===== config.mk =====
export PLATFORM = asap7
export DESIGN_NAME = data_sync_tx
export DESIGN_NICKNAME = d
export VERILOG_FILES = /design/src/rtl/data_sync_tx.sv
export SDC_FILE = /design/constraint.sdc
export NUM_CORES = 1
export LEC_CHECK = 0
export BUFFER_PORTS_ARGS = -buffer_cell BUFx2_ASAP7_75t_R
export CORE_UTILIZATION = 50
export CORNER = TC
export CTS_BUF_LIST = BUFx8_ASAP7_75t_R
export DETAILED_ROUTE_END_ITERATION = 8
export GPL_TIMING_DRIVEN = 0
export MAX_ROUTING_LAYER = M5
export PLACE_DENSITY = 0.82
export SYNTH_ARGS = -nofsm -noshare
export SYNTH_HDL_FRONTEND = slang
export SYNTH_SLANG_ARGS = --single-unit

===== constraint.sdc =====
# times in ps, capacitances in fF
create_clock -name i_clk -period 230 [get_ports i_clk]
set_input_delay 34.5 -clock i_clk [delete_from_list [all_inputs] [get_ports i_clk]]
set_output_delay 34.5 -clock i_clk [all_outputs]
set_load 1 [all_outputs]

===== src/rtl/data_sync_tx.sv =====
// Source-domain launcher for a multi-bit CDC: holds a word on a stable bus and runs a four-phase
// req/ack handshake against a synchronized acknowledge. Optional skid buffer: `DATA_SYNC_TX_SKID_EN.
module data_sync_tx #(
    parameter int BUS_WIDTH  = 8,
    parameter int NUM_STAGES = 2
) (
    input  logic                 i_clk,
    input  logic                 i_rst_n,
    input  logic [BUS_WIDTH-1:0] i_tx_data,
    input  logic                 i_tx_valid,
    output logic                 o_tx_ready,
    input  logic                 i_ack_async,
    output logic [BUS_WIDTH-1:0] o_sync_bus,
    output logic                 o_bus_enable,
    output logic                 o_busy,
    output logic                 o_tx_done
);

    typedef enum logic [1:0] {
        ST_IDLE    = 2'd0,
        ST_REQ     = 2'd1,
        ST_RELEASE = 2'd2
    } state_t;

    state_t                r_state;
    state_t                w_state_next;
    logic [NUM_STAGES-1:0] r_ack_chain;
    logic                  w_ack_sync;
    logic                  r_out_of_reset;
    logic [BUS_WIDTH-1:0]  r_sync_bus;
    logic                  r_bus_enable;
    logic                  r_tx_done;
    logic                  w_tx_ready;
    logic                  w_accept;
    logic                  w_load_direct;
    logic                  w_done_next;

`ifdef DATA_SYNC_TX_SKID_EN
    logic                  r_hold_full;
    logic [BUS_WIDTH-1:0]  r_hold_data;
    logic                  w_fill_hold;
    logic                  w_drain_hold;
`endif

    assign w_ack_sync = r_ack_chain[NUM_STAGES-1];

    // A stale acknowledge seen in IDLE blocks new words until the destination lets go.
`ifdef DATA_SYNC_TX_SKID_EN
    assign w_tx_ready = r_out_of_reset && !r_hold_full && !((r_state == ST_IDLE) && w_ack_sync);
`else
    assign w_tx_ready = r_out_of_reset && (r_state == ST_IDLE) && !w_ack_sync;
`endif

    assign w_accept     = i_tx_valid && w_tx_ready;
    assign o_tx_ready   = w_tx_ready;
    assign o_sync_bus   = r_sync_bus;
    assign o_bus_enable = r_bus_enable;
    assign o_busy       = (r_state != ST_IDLE);
    assign o_tx_done    = r_tx_done;

    always_ff @(posedge i_clk or negedge i_rst_n) begin
        if (!i_rst_n) begin
            r_ack_chain    <= '0;
            r_out_of_reset <= 1'b0;
        end else begin
            r_ack_chain    <= {r_ack_chain[NUM_STAGES-2:0], i_ack_async};
            r_out_of_reset <= 1'b1;
        end
    end

    always_comb begin
        w_state_next  = r_state;
        w_load_direct = 1'b0;
        w_done_next   = 1'b0;
`ifdef DATA_SYNC_TX_SKID_EN
        w_fill_hold   = 1'b0;
        w_drain_hold  = 1'b0;
`endif
        case (r_state)
            ST_IDLE: begin
                if (w_accept) begin
                    w_state_next  = ST_REQ;
                    w_load_direct = 1'b1;
                end
            end
            ST_REQ: begin
                if (w_ack_sync) begin
                    w_state_next = ST_RELEASE;
                end
`ifdef DATA_SYNC_TX_SKID_EN
                w_fill_hold = w_accept;
`endif
            end
            ST_RELEASE: begin
                if (!w_ack_sync) begin
                    w_done_next  = 1'b1;
                    w_state_next = ST_IDLE;
`ifdef DATA_SYNC_TX_SKID_EN
                    // A word accepted on the exit edge itself goes straight onto the bus.
                    if (r_hold_full) begin
                        w_state_next = ST_REQ;
                        w_drain_hold = 1'b1;
                    end else if (w_accept) begin
                        w_state_next  = ST_REQ;
                        w_load_direct = 1'b1;
                    end
`endif
                end
`ifdef DATA_SYNC_TX_SKID_EN
                else begin
                    w_fill_hold = w_accept;
                end
`endif
            end
            default: begin
                w_state_next = ST_IDLE;
            end
        endcase
    end

    // Bus and request only change together on REQ entry, so the bus is stable while enable is high.
    always_ff @(posedge i_clk or negedge i_rst_n) begin
        if (!i_rst_n) begin
            r_state      <= ST_IDLE;
            r_sync_bus   <= '0;
            r_bus_enable <= 1'b0;
            r_tx_done    <= 1'b0;
        end else begin
            r_state      <= w_state_next;
            r_bus_enable <= (w_state_next == ST_REQ);
            r_tx_done    <= w_done_next;
            if (w_load_direct) begin
                r_sync_bus <= i_tx_data;
`ifdef DATA_SYNC_TX_SKID_EN
            end else if (w_drain_hold) begin
                r_sync_bus <= r_hold_data;
`endif
            end
        end
    end

`ifdef DATA_SYNC_TX_SKID_EN
    always_ff @(posedge i_clk or negedge i_rst_n) begin
        if (!i_rst_n) begin
            r_hold_full <= 1'b0;
            r_hold_data <= '0;
        end else if (w_fill_hold) begin
            r_hold_full <= 1'b1;
            r_hold_data <= i_tx_data;
        end else if (w_drain_hold) begin
            r_hold_full <= 1'b0;
        end
    end
`endif

endmodule


==> summary.md, run 1 <==
| Metric | Value |
|---|---|
| CTS resizes | `0` |
| Top routing layer used | `M5` |
| Final HPWL DP | `128.2 um` |
| Final setup violating endpoints | `0` |
| Post-route ant nets | `0` |
| Core Region | `16.84 um2` |
| Port buffer count | `23` |
| RSZ-0062 raised after global routing | `no` |
| Final Critical Period | `between 200 and 250 ps` |
| Fmax | `between 4000 and 5000 MHz` |
| FF+latch count, synth | `14` |
| Die area | `about 38 um2` |
| Cell row count | `15` |
| Placer Congestion | `0.5101` |
| Io pins | `24` |
| Initial core utilization | `52.12%` |
| Least-Margin Pin Slew | `64.50 ps` |
| FF/Latch Area | `about 5.3 um2` |
| Unique masters post-synth | `12` |
| Mapped Cells | `54` |
| M4 wire len | `18 um` |
| Pin count of the biggest net entering global routing | `15` |
| Reg-to-reg critical path endpoint | `o_sync_bus[5]` |
| DIE WIDTH | `6.189 um` |
| Gr ovfl total | `0` |
| All-Layer GR Usage | `7.643%` |
| Maximum root-to-sink buffer count | `2` |
| Syn_area_per_cell | `0.1625 um2` |
| Drt wl/cell | `1.281 um` |
| Worst Setup Start Kind | `register` |
| Worst-path maximum fanout | `9` |
| Status | `completed` |
| First-pass GRT wire length | `246 um` |
| Final routed DRC violation total | `0` |
| Hold path cells | `2` |
| Max cap viols | `0` |
| Initial drt markers | `3` |
| Fin crit share | `97.32%` |
| Register clock-pin slew on the reported worst setup and hold paths | `13 ps` |
| WS Path Type | `register to primary output` |
| Reg2reg start | `o_bus_enable` |
| R2R setup slack | `40 ps` |
| # fillers | `87` |
| Worst reg-to-reg path cell count | `3` |
| Num Clock Sinks | `14` |
| Via density | `5.164` |
| Critical Path RT | `196 ps` |
| Clk Latency, worst-skew pair | `43 ps` |
| DR pass1 iterations | `2` |
| Hold_sp | `i_ack_async` |
| Crit path depth | `2` |
| Fin Setup TNS | `0 ps` |
| Design area | `approximately 13 um2` |
| Hold endpoint | `r_ack_chain[0]` |
| Post-synthesis sequential area ratio | `60.47%` |
| Worst path bufs/invs | `1` |
| HP Class | `input port to register` |
| CP Cell Sequence | `NAND2x2 -> BUFx2` |
| Synth Cell Area | `8.777 um2` |
| Vias in the first global route | `588` |
| Pleak | `~0.0082 uW` |
| Area of the multi-input gates | `2.756 um2` |
| CTS root buffer | `BUFx8` |
| TritonCTS clock tree | `done` |
| Slowest cell delay on critical path | `between 80 and 90 ps` |
| Crit path max-delay family | `flip-flops` |
| Max stage delay cell, worst path | `DFFASRHQNx1` |
| Worst rel slew slack | `79.84%` |
| H-tree Lvls | `1` |
| Worst Path Arrival | `approximately 190 ps` |
| Max-slew violations | `0` |
| Die height | `6.189 um` |
| Share of layout cells above drive strength 1 | `45.92%` |
| Endpoints failing hold | `0` |
| M3 WL post-DR | `around 75 um` |
| Peak VDD IR | `5.005 mV` |
| Antenna Cells | `0` |
| M2 wire length | `54 um` |
| DP Area | `11.94 um2` |
| Setup Skew | `1.537 ps` |
| Area delta synth->final | `46.68%` |
| Power density over the cells | `17210 nW/um2` |
| Vias | `~660` |
| YS warnings | `1` |
| Final #Nets | `between 100 and 150` |
| Total length of routed wires | `164 um` |
| CTS Buf Count | `3` |
| CP endpoint kind | `primary output` |
cells in the mapped netlist:
library cell | instances | area share [%]
DFFASRHQNx1 | 14 | 60
INVx1 | 14 | 7.0
OA21x2 | 9 | 10
OR5x1 | 8 | 11
AND2x2 | 2 | 2.0
AND3x1 | 1 | 1.0
AND4x2 | 1 | 1.3
AND5x2 | 1 | 3.3
AO21x1 | 1 | 1.0
INVx2 | 1 | 0.66
NAND2x2 | 1 | 1.7
TIEHIx1 | 1 | 0.50
power by group:
group          internal, uW  switching (uW)
Clock                  58.7            25.1
Combinational          29.2            24.4
Sequential             78.1            6.13
metal layers:
| layer | vias up | track usage, % |
|---|---|---|
| M7 | - | - |
| M6 | 0 | - |
| M5 | 0 | 5.162 |
| M4 | 19 | 3.396 |
| M3 | 42 | 10.26 |
| M2 | 342 | 10.64 |
| M1 | 258 | - |
sequential cells by signal, summed over array words and instances (netlist names):
signal          flops
o_sync_bus          8
r_ack_chain         2
o_bus_enable        1
o_tx_done           1
r_out_of_reset      1
r_state             1
layout by cell type, fill, tap and decap left out, types with 2 or more instances in the layout:
cell type    synthesis  final
OA21x2               9      9
INVx1               14     14
OR5x1                8      8
DFFASRHQNx1         14     14
BUFx8                0      4
TIEHIx1              1     15
AND2x2               2      2
BUFx2                0     25
per-stage QoR:
step | power [uW] | cells | setup slack [ps] | hold WS, ps | util (%)
global route | 228.1 | 128 | 0.5911 | 8.793 | 76.45
detailed placement | 138.6 | 121 | 29.46 | 39.97 | 70.91
finish | 221.6 | 128 | 6.157 | 9.863 | 76.45
floorplan | 116.7 | 68 | 41.78 | 13.34 | -
CTS | 222.7 | 128 | 6.242 | 9.518 | 76.45
global placement | 137.7 | 121 | 31.05 | 39.94 | 70.91
layout make-up:
type                    instances  area share [%]
multi-input cells              24           21.40
clock buffers                   4           5.436
flip-flops and latches         14           41.22
well taps                      30           6.795
repair buffers                 26           14.84
tie cells                      15           5.096
inverters                      15           5.210
how the worst max path moves through the flow:
stage / slack [ps] / to / startpoint
after global routing: 0.6 / o_busy / o_bus_enable
final: 6 / o_busy / o_bus_enable
after global placement: 31 / o_sync_bus[2] / r_out_of_reset
after CTS: 6 / o_tx_ready / o_bus_enable
after detailed placement: 29 / o_sync_bus[1] / r_out_of_reset
after floorplan: 42 / o_sync_bus[0] / r_out_of_reset
worst register-to-register path: cells and delay by family (launching register included):
family / cells / stage delay [ps]
compound gates: 1 / 22
simple gates: 2 / 68
flops: 1 / 82
cells by family (layout without fill, tap and decap cells):
family                 Yosys count  in the layout  share of synthesized area (%)
buffers and inverters           15             45                          7.641
flip-flops                      14             14                          60.47
AND/OR/NAND/NOR                 14             14                          19.93
AO/OA/AOI/OAI                   10             10                          11.46
other                            1             15                         0.4983
what timing repair did:
| action | CTS | global route |
|---|---|---|
| setup buffers | 1 | 0 |
| setup endpoints to repair | 1 | 0 |
| hold endpoints to repair | 15 | 0 |
| hold buffers | 2 | 0 |
Power figures use the tool's default switching activity.
==> run 2, diff against run 1 <==
- ABC_AREA: not set -> 1
- CORE_ASPECT_RATIO: not set -> 1.1
- PLACE_DENSITY: 0.82 -> 0.8
==> run 2 against run 1 <==
Compared with the run above:
- cell count grew 11%
- global-route usage shrank 0.52 points
- die area grew 11%
- critical path type unchanged
- largest power group is now clock
==> summary.md, run 2 <==
| Metric | Value |
|---|---|
| Peak VDD IR | `5.044 mV (+0.77%)` |
| Placer Congestion | `0.4792 (-6.1%)` |
| Least-Margin Pin Slew | `58.28 ps (-6.212 ps)` |
| Max stage delay cell, worst path | `DFFASRHQNx1` |
| Final routed DRC violation total | `0 (unchanged)` |
| Gr ovfl total | `0 (unchanged)` |
| Top post-synthesis cells by area | `DFFASRHQNx1, NAND3x1, OAI21x1, NAND2x1, INVx1` |
| Syn_area_per_cell | `0.1570 um2 (-3.4%)` |
| Io pins | `24 (unchanged)` |
| Synthesized-area fraction occupied by and/or/nand/nor cells | `28.29% (+8.4 points)` |
| Adder-cell share of the synthesized area | `0% (unchanged)` |
| Maximum root-to-sink buffer count | `2 (unchanged)` |
| FFs w/ async S/R, synth | `100.0% (unchanged)` |
| Via density | `4.606 (-11%)` |
| DP Area | `13.41 um2 (+12%)` |
| DR pass1 iterations | `2 (unchanged)` |
| Pleak | `0.008635 uW (+5.2%)` |
| Vias | `654 (-1.1%)` |
| Final Util | `73.27% (-3.2 points)` |
| First-pass GRT wire length | `286 um (+16%)` |
| Final Critical Period | `215.7 ps (-8.147 ps)` |
| HP Class | `input port to register` |
| Slowest cell delay on critical path | `74 ps (-9 ps)` |
| H-tree Lvls | `1 (unchanged)` |
| Clk Latency, worst-skew pair | `43 ps (about the same)` |
| Core Region | `19.58 um2 (+16%)` |
| Setup Skew | `1.125 ps (-0.4117 ps)` |
| Grt peak-use layer | `M3` |
| Final setup violating endpoints | `0 (unchanged)` |
| Die area | `42.50 um2 (+11%)` |
| Port buffer count | `22 (-4.3%)` |
| Vias in the first global route | `699 (+19%)` |
| RSZ-0062 raised after global routing | `no` |
| Antenna Cells | `0 (unchanged)` |
| Mapped Cells | `65 (+20%)` |
| Cell row count | `17 (+2)` |
| Post-synthesis sequential area ratio | `52.00% (-8.5 points)` |
| CTS Buf Count | `3 (unchanged)` |
| Power density over the cells | `15680 nW/um2 (-8.9%)` |
| Crit path max-delay family | `flip-flops` |
| Final HPWL DP | `129.5 um (+1.0%)` |
| Endpoints failing hold | `0 (unchanged)` |
| Top cell type's share of synthesized area | `52.00% (-8.5 points)` |
| CP Cell Sequence | `NAND2x2 -> NOR2x2 -> BUFx2` |
| Complex-gate fraction of the synthesized area | `11.71% (+0.25 points)` |
| YS warnings | `1 (unchanged)` |
| Worst Setup Start Kind | `register` |
| TritonCTS clock tree | `done` |
| Initial drt markers | `14 (+11)` |
| Synth Cell Area | `10.21 um2 (+16%)` |
| FF+latch count, synth | `14 (unchanged)` |
| Ys flop type | `DFFASRHQNx1` |
| Final #Nets | `121 (+9.0%)` |
| DIE WIDTH | `6.307 um (+1.9%)` |
| # fillers | `112 (+29%)` |
| Design area | `14.35 um2 (+11%)` |
| Worst rel slew slack | `81.79% (+1.9 points)` |
| Biggest area consumer among synthesized cells | `DFFASRHQNx1` |
| Commonest cells post-synth | `DFFASRHQNx1, INVx1, NAND2x1` |
| GR M3 Demand/Resource | `11.37% (+1.1 points)` |
| CTS root buffer | `BUFx8` |
| Most common cell in the synthesized netlist | `DFFASRHQNx1` |
| Initial core utilization | `52.12% (about the same)` |
| Max cap viols | `0 (unchanged)` |
| Post-route ant nets | `0 (unchanged)` |
| CP endpoint kind | `primary output` |
| Share of layout cells above drive strength 1 | `33.33% (-13 points)` |
| CTS resizes | `0 (unchanged)` |
| M2 GRT Util | `9.788% (-0.85 points)` |
| Worst-path maximum fanout | `3 (-6)` |
| Unique masters post-synth | `14 (+2)` |
| Drt wl/cell | `1.162 um (-9.3%)` |
| Die height | `6.738 um (+8.9%)` |
| Largest family of logic cells by synthesized area | `simple AND/OR/NAND/NOR gates` |
| M4 Resource Use GR | `2.041% (-1.4 points)` |
| Fin crit share | `93.78% (-3.5 points)` |
| Worst Path Arrival | `181 ps (-8 ps)` |
| Crit. Startpoint | `r_state[1]` |
| Hold_sp | `i_ack_async` |
| Num Clock Sinks | `14 (unchanged)` |
| Total length of routed wires | `165 um (+0.61%)` |
| Register clock-pin slew on the reported worst setup and hold paths | `12 ps (about the same)` |
| XOR/XNOR Fraction of Synth Area | `0% (unchanged)` |
| WS Path Type | `register to primary output` |
| Most common cell after layout, fill and taps aside | `BUFx2` |
| Area delta synth->final | `40.57%` |
| Max reg flops | `8 (unchanged)` |
| Fin Setup TNS | `0 ps (unchanged)` |
| Total chip power | `225.0 uW (+1.5%)` |
| Critical Path RT | `196 ps (about the same)` |
| Max-slew violations | `0 (unchanged)` |
| Pin count of the biggest net entering global routing | `15 (unchanged)` |
| Most frequent cells in the layout | `BUFx2, TIEHIx1, DFFASRHQNx1, INVx1, NAND2x1` |
| Worst path bufs/invs | `1 (unchanged)` |
| Fmax | `4636 MHz (+3.8%)` |
| All-Layer GR Usage | `7.118% (-0.52 points)` |
| Reg2reg start | `r_ack_chain[1]` |
| Status | `completed` |
## run 2: cell count changes after synthesis, moves of 2 or more
| cell | previous run | this run |
|---|---|---|
| OAI21x1 | 0 | 8 |
| OR5x1 | 8 | 0 |
| NOR2x1 | 0 | 2 |
| OA21x2 | 9 | 0 |
| AND2x2 | 2 | 0 |
| NAND3x1 | 0 | 8 |
| NAND2x1 | 0 | 10 |
## run 2: path summary, 6_finish.rpt
kind,to,slack (ps),cells after the start
worst max-delay path,o_tx_ready,14,3
worst min-delay path,r_ack_chain[0],11,2
worst max register to register,o_sync_bus[3],22,5
worst min register to register,r_ack_chain[1],47,1
max in group asynchronous,o_sync_bus[6],205,2
min in group asynchronous,o_sync_bus[4],11,2
## run 2: worst register-to-register path, delay by kind of cell, from the launching register on
kind                   cells  stage delay (ps)
DFF                        1               70
buffers and inverters      1               30
AOI/OAI and AO/OA          1               17
and+or+nand+nor            3               73
## run 2: per-stage QoR
| step | hold slack [ps] | setup WS [ps] | std cells |
|---|---|---|---|
| after CTS | 10.08 | 13.87 | 142 |
| final | 10.51 | 14.30 | 142 |
| after global routing | 10.02 | 8.700 | 142 |
| after floorplan | 13.34 | 35.05 | 79 |
| after global placement | 39.94 | 25.84 | 135 |
| after detailed placement | 40.17 | 21.52 | 135 |
## run 2: layer usage
metal | share of wire (%) | wire length, um
M3 | 52 | 85
M2 | 32 | 52
M7 | 0 | 0
M6 | 0 | 0
M5 | 8.5 | 14
M4 | 7.9 | 13
## run 2: final cells by class
cell class / count / area, um2 / area share, %
Tap cell: 34 / 0.9914 / 6.911
Sequential cell: 14 / 5.307 / 36.99
Buffer: 1 / 0.08748 / 0.6098
Timing Repair Buffer: 25 / 1.837 / 12.80
Clock buffer: 4 / 0.6998 / 4.878
Tie cell: 15 / 0.6561 / 4.573
Multi-Input combinational cell: 34 / 4.082 / 28.46
Inverter: 15 / 0.6853 / 4.776
## run 2: repair_timing
| action | CTS | global route |
|---|---|---|
| endpoints found under the hold margin | 15 | 0 |
| hold buffers | 2 | 0 |
| setup buffers | 1 | 0 |
| setup endpoints to repair | 1 | 0 |
## run 2: where the power goes
part	internal [uW]	switching, uW
Combinational	26.8	37.5
Sequential	73.7	4.88
Clock	58.6	23.6
Total	159	65.9
## run 2: kinds of logic after synthesis
kind of cell | Yosys count
and+or+nand+nor | 24
other | 1
DFF | 14
AOI/OAI and AO/OA | 10
buffers and inverters | 16
==> run 3, diff against run 2 <==
- PLACE_DENSITY: 0.8 -> not set
- PLACE_DENSITY_LB_ADDON: not set -> 0.2
==> run 3 against run 2 <==
Compared with the run above:
- non-clock buffer count unchanged
- sequential cell count did not move
- sequential share of layout area unchanged
- clock skew decreased by 0.45 ps
- clock power is 1% higher
- cell count is the same
- count of clock-buffer cells in the layout unchanged
- register-to-register slack about the same
- worst setup slack improved by 2.4 ps
- utilization unchanged
- critical path type unchanged
- largest power group unchanged
==> summary.md, run 3 (synthesis results as in run 2) <==
| Metric | Value |
|---|---|
| H-tree Lvls | `1 (unchanged)` |
| Share of layout cells above drive strength 1 | `33.33% (unchanged)` |
| Cell row count | `17 (unchanged)` |
| Max stage delay cell, worst path | `DFFASRHQNx1` |
| Critical Path RT | `196 ps (about the same)` |
| Die area | `42.50 um2 (unchanged)` |
| Post-route ant nets | `0 (unchanged)` |
| HP Class | `input port to register` |
| All-Layer GR Usage | `7.213% (+0.095 points)` |
| Antenna Cells | `0 (unchanged)` |
| Area delta synth->final | `40.57% (unchanged)` |
| Worst Path Arrival | `179 ps (-2 ps)` |
| Setup Skew | `0.6729 ps (-0.4526 ps)` |
| Total length of routed wires | `166 um (+0.61%)` |
| Pin count of the biggest net entering global routing | `15 (unchanged)` |
| DR pass1 iterations | `3 (+1)` |
| DIE WIDTH | `6.307 um (unchanged)` |
| Via density | `4.746 (+3.1%)` |
| Power density over the cells | `15740 nW/um2 (+0.37%)` |
| Clk pwr share | `36.8% (+0.3 points)` |
| Drt wl/cell | `1.169 um (+0.61%)` |
| CTS resizes | `0 (unchanged)` |
| CP Cell Sequence | `NAND2x1 -> NOR2x2 -> BUFx2` |
| Max reg flops | `8 (unchanged)` |
| Status | `completed` |
| Worst hold margin | `10.09 ps (-0.4289 ps)` |
| Final Critical Period | `213.3 ps (-2.405 ps)` |
| GR M3 Demand/Resource | `11.14% (-0.24 points)` |
| M4 Resource Use GR | `1.555% (-0.49 points)` |
| Fin Setup TNS | `0 ps (unchanged)` |
| Endpoints failing hold | `0 (unchanged)` |
| Core Region | `19.58 um2 (unchanged)` |
| Worst path bufs/invs | `1 (unchanged)` |
| First-pass GRT wire length | `293 um (+2.4%)` |
| Final #Nets | `121 (unchanged)` |
| Worst Setup Start Kind | `register` |
| CTS root buffer | `BUFx8` |
| Gr ovfl total | `0 (unchanged)` |
| TritonCTS clock tree | `done` |
| Final routed DRC violation total | `0 (unchanged)` |
| Peak VDD IR | `5.341 mV (+5.9%)` |
| # fillers | `105 (-6.3%)` |
| Worst-path maximum fanout | `3 (unchanged)` |
| Layout Cells excl Fill | `142 (unchanged)` |
| RSZ-0062 raised after global routing | `no` |
| Crit. Startpoint | `r_ack_chain[1]` |
| Max cap viols | `0 (unchanged)` |
| Final setup violating endpoints | `0 (unchanged)` |
| Hold_sp | `i_ack_async` |
| Most common cell after layout, fill and taps aside | `BUFx2` |
| Initial drt markers | `1 (-13)` |
| Fmax | `4688 MHz (+1.1%)` |
| M2 GRT Util | `11.22% (+1.4 points)` |
| Num Clock Sinks | `14 (unchanged)` |
| Switching share of power | `29.55% (+0.26 points)` |
| Register clock-pin slew on the reported worst setup and hold paths | `12 ps (about the same)` |
| CP endpoint kind | `primary output` |
| Sequential Power Share | `34.8% (about the same)` |
| Least-Margin Pin Slew | `61.87 ps (+3.584 ps)` |
| FF/Latch Area | `5.307 um2 (unchanged)` |
| Pleak | `0.008635 uW (unchanged)` |
| Clk Latency, worst-skew pair | `43 ps (about the same)` |
| Port buffer count | `22 (unchanged)` |
| Reg2reg start | `r_ack_chain[1]` |
| Placed Instances | `135 (unchanged)` |
| Crit path max-delay family | `flip-flops` |
| Logic pwr share | `28.5% (about the same)` |
| Slowest cell delay on critical path | `70 ps (-3 ps)` |
| Io pins | `24 (unchanged)` |
| P_int | `159.1 uW (about the same)` |
| Worst rel slew slack | `80.67% (-1.1 points)` |
| Grt peak-use layer | `M2` |
| Fin crit share | `92.74% (-1.0 points)` |
| Initial core utilization | `52.12% (unchanged)` |
| Most frequent cells in the layout | `BUFx2, TIEHIx1, DFFASRHQNx1, INVx1, NAND2x1` |
| P_sw | `66.73 uW (+1.3%)` |
| Area of the multi-input gates | `4.082 um2 (unchanged)` |
| Placer Congestion | `0.5320 (+11%)` |
| Die height | `6.738 um (unchanged)` |
| CTS Buf Count | `3 (unchanged)` |
| Max-slew violations | `0 (unchanged)` |
| Vias | `674 (+3.1%)` |
| WS Path Type | `register to primary output` |
| Maximum root-to-sink buffer count | `2 (unchanged)` |
| Vias in the first global route | `707 (+1.1%)` |
| Final HPWL DP | `125 um (-3.5%)` |
-- run 3: cell counts in the layout (fill, tap and decap cells not counted) --
Identical to the previous run, type by type.
-- run 3: area by class of cell --
cell class                 count  area share (%)
clock buffer                   4           4.878
sequential                    14           36.99
buffer                         1          0.6098
tie                           15           4.573
multi-input combinational     34           28.46
timing repair buffer          25           12.80
tap                           34           6.911
inverter                      15           4.776
-- run 3: what timing repair did --
item	CTS	global route
setup buffers	1	0
endpoints found under the setup margin	1	0
hold endpoints to repair	15	0
hold buffers	2	0
-- run 3: metrics by stage --
stage / cell area [um2] / power [uW] / setup WS, ps / util, %
after floorplan: 10.82 / 121.3 / 35.05 / -
after global placement: 13.41 / 142.4 / 25.34 / 68.50
after detailed placement: 13.41 / 143.0 / 22.47 / 68.50
after CTS: 14.35 / 227.0 / 14.85 / 73.27
after global routing: 14.35 / 233.5 / 10.80 / 73.27
final: 14.35 / 225.8 / 16.71 / 73.27
-- run 3: worst paths after layout --
check | end | depth (start not counted) | slack, ps
min in group asynchronous | o_sync_bus[0] | 2 | 11
max in group asynchronous | r_state[1] | 2 | 203
max | o_tx_ready | 3 | 17
min | r_ack_chain[0] | 2 | 10
min reg2reg | r_ack_chain[1] | 1 | 48
max reg2reg | o_sync_bus[5] | 5 | 23
-- run 3: power by group through the flow --
| stage | registers, uW | clock network, uW | logic [uW] |
|---|---|---|---|
| after detailed placement | 79.7 | 0 | 63.3 |
| final | 78.5 | 83.0 | 64.3 |
| after global placement | 79.6 | 0 | 62.8 |
| after floorplan | 79.2 | 0 | 42.0 |
| after global routing | 79.2 | 85.8 | 68.5 |
| after CTS | 78.6 | 83.4 | 65.0 |
-- run 3: per-layer routing --
metal	part of all wire [%]	routed length, um	up-vias
M7	0	0	-
M3	51	85	38
M4	5.4	9	16
M5	6.6	11	0
M2	36	60	353
M6	0	0	0
M1	-	-	267
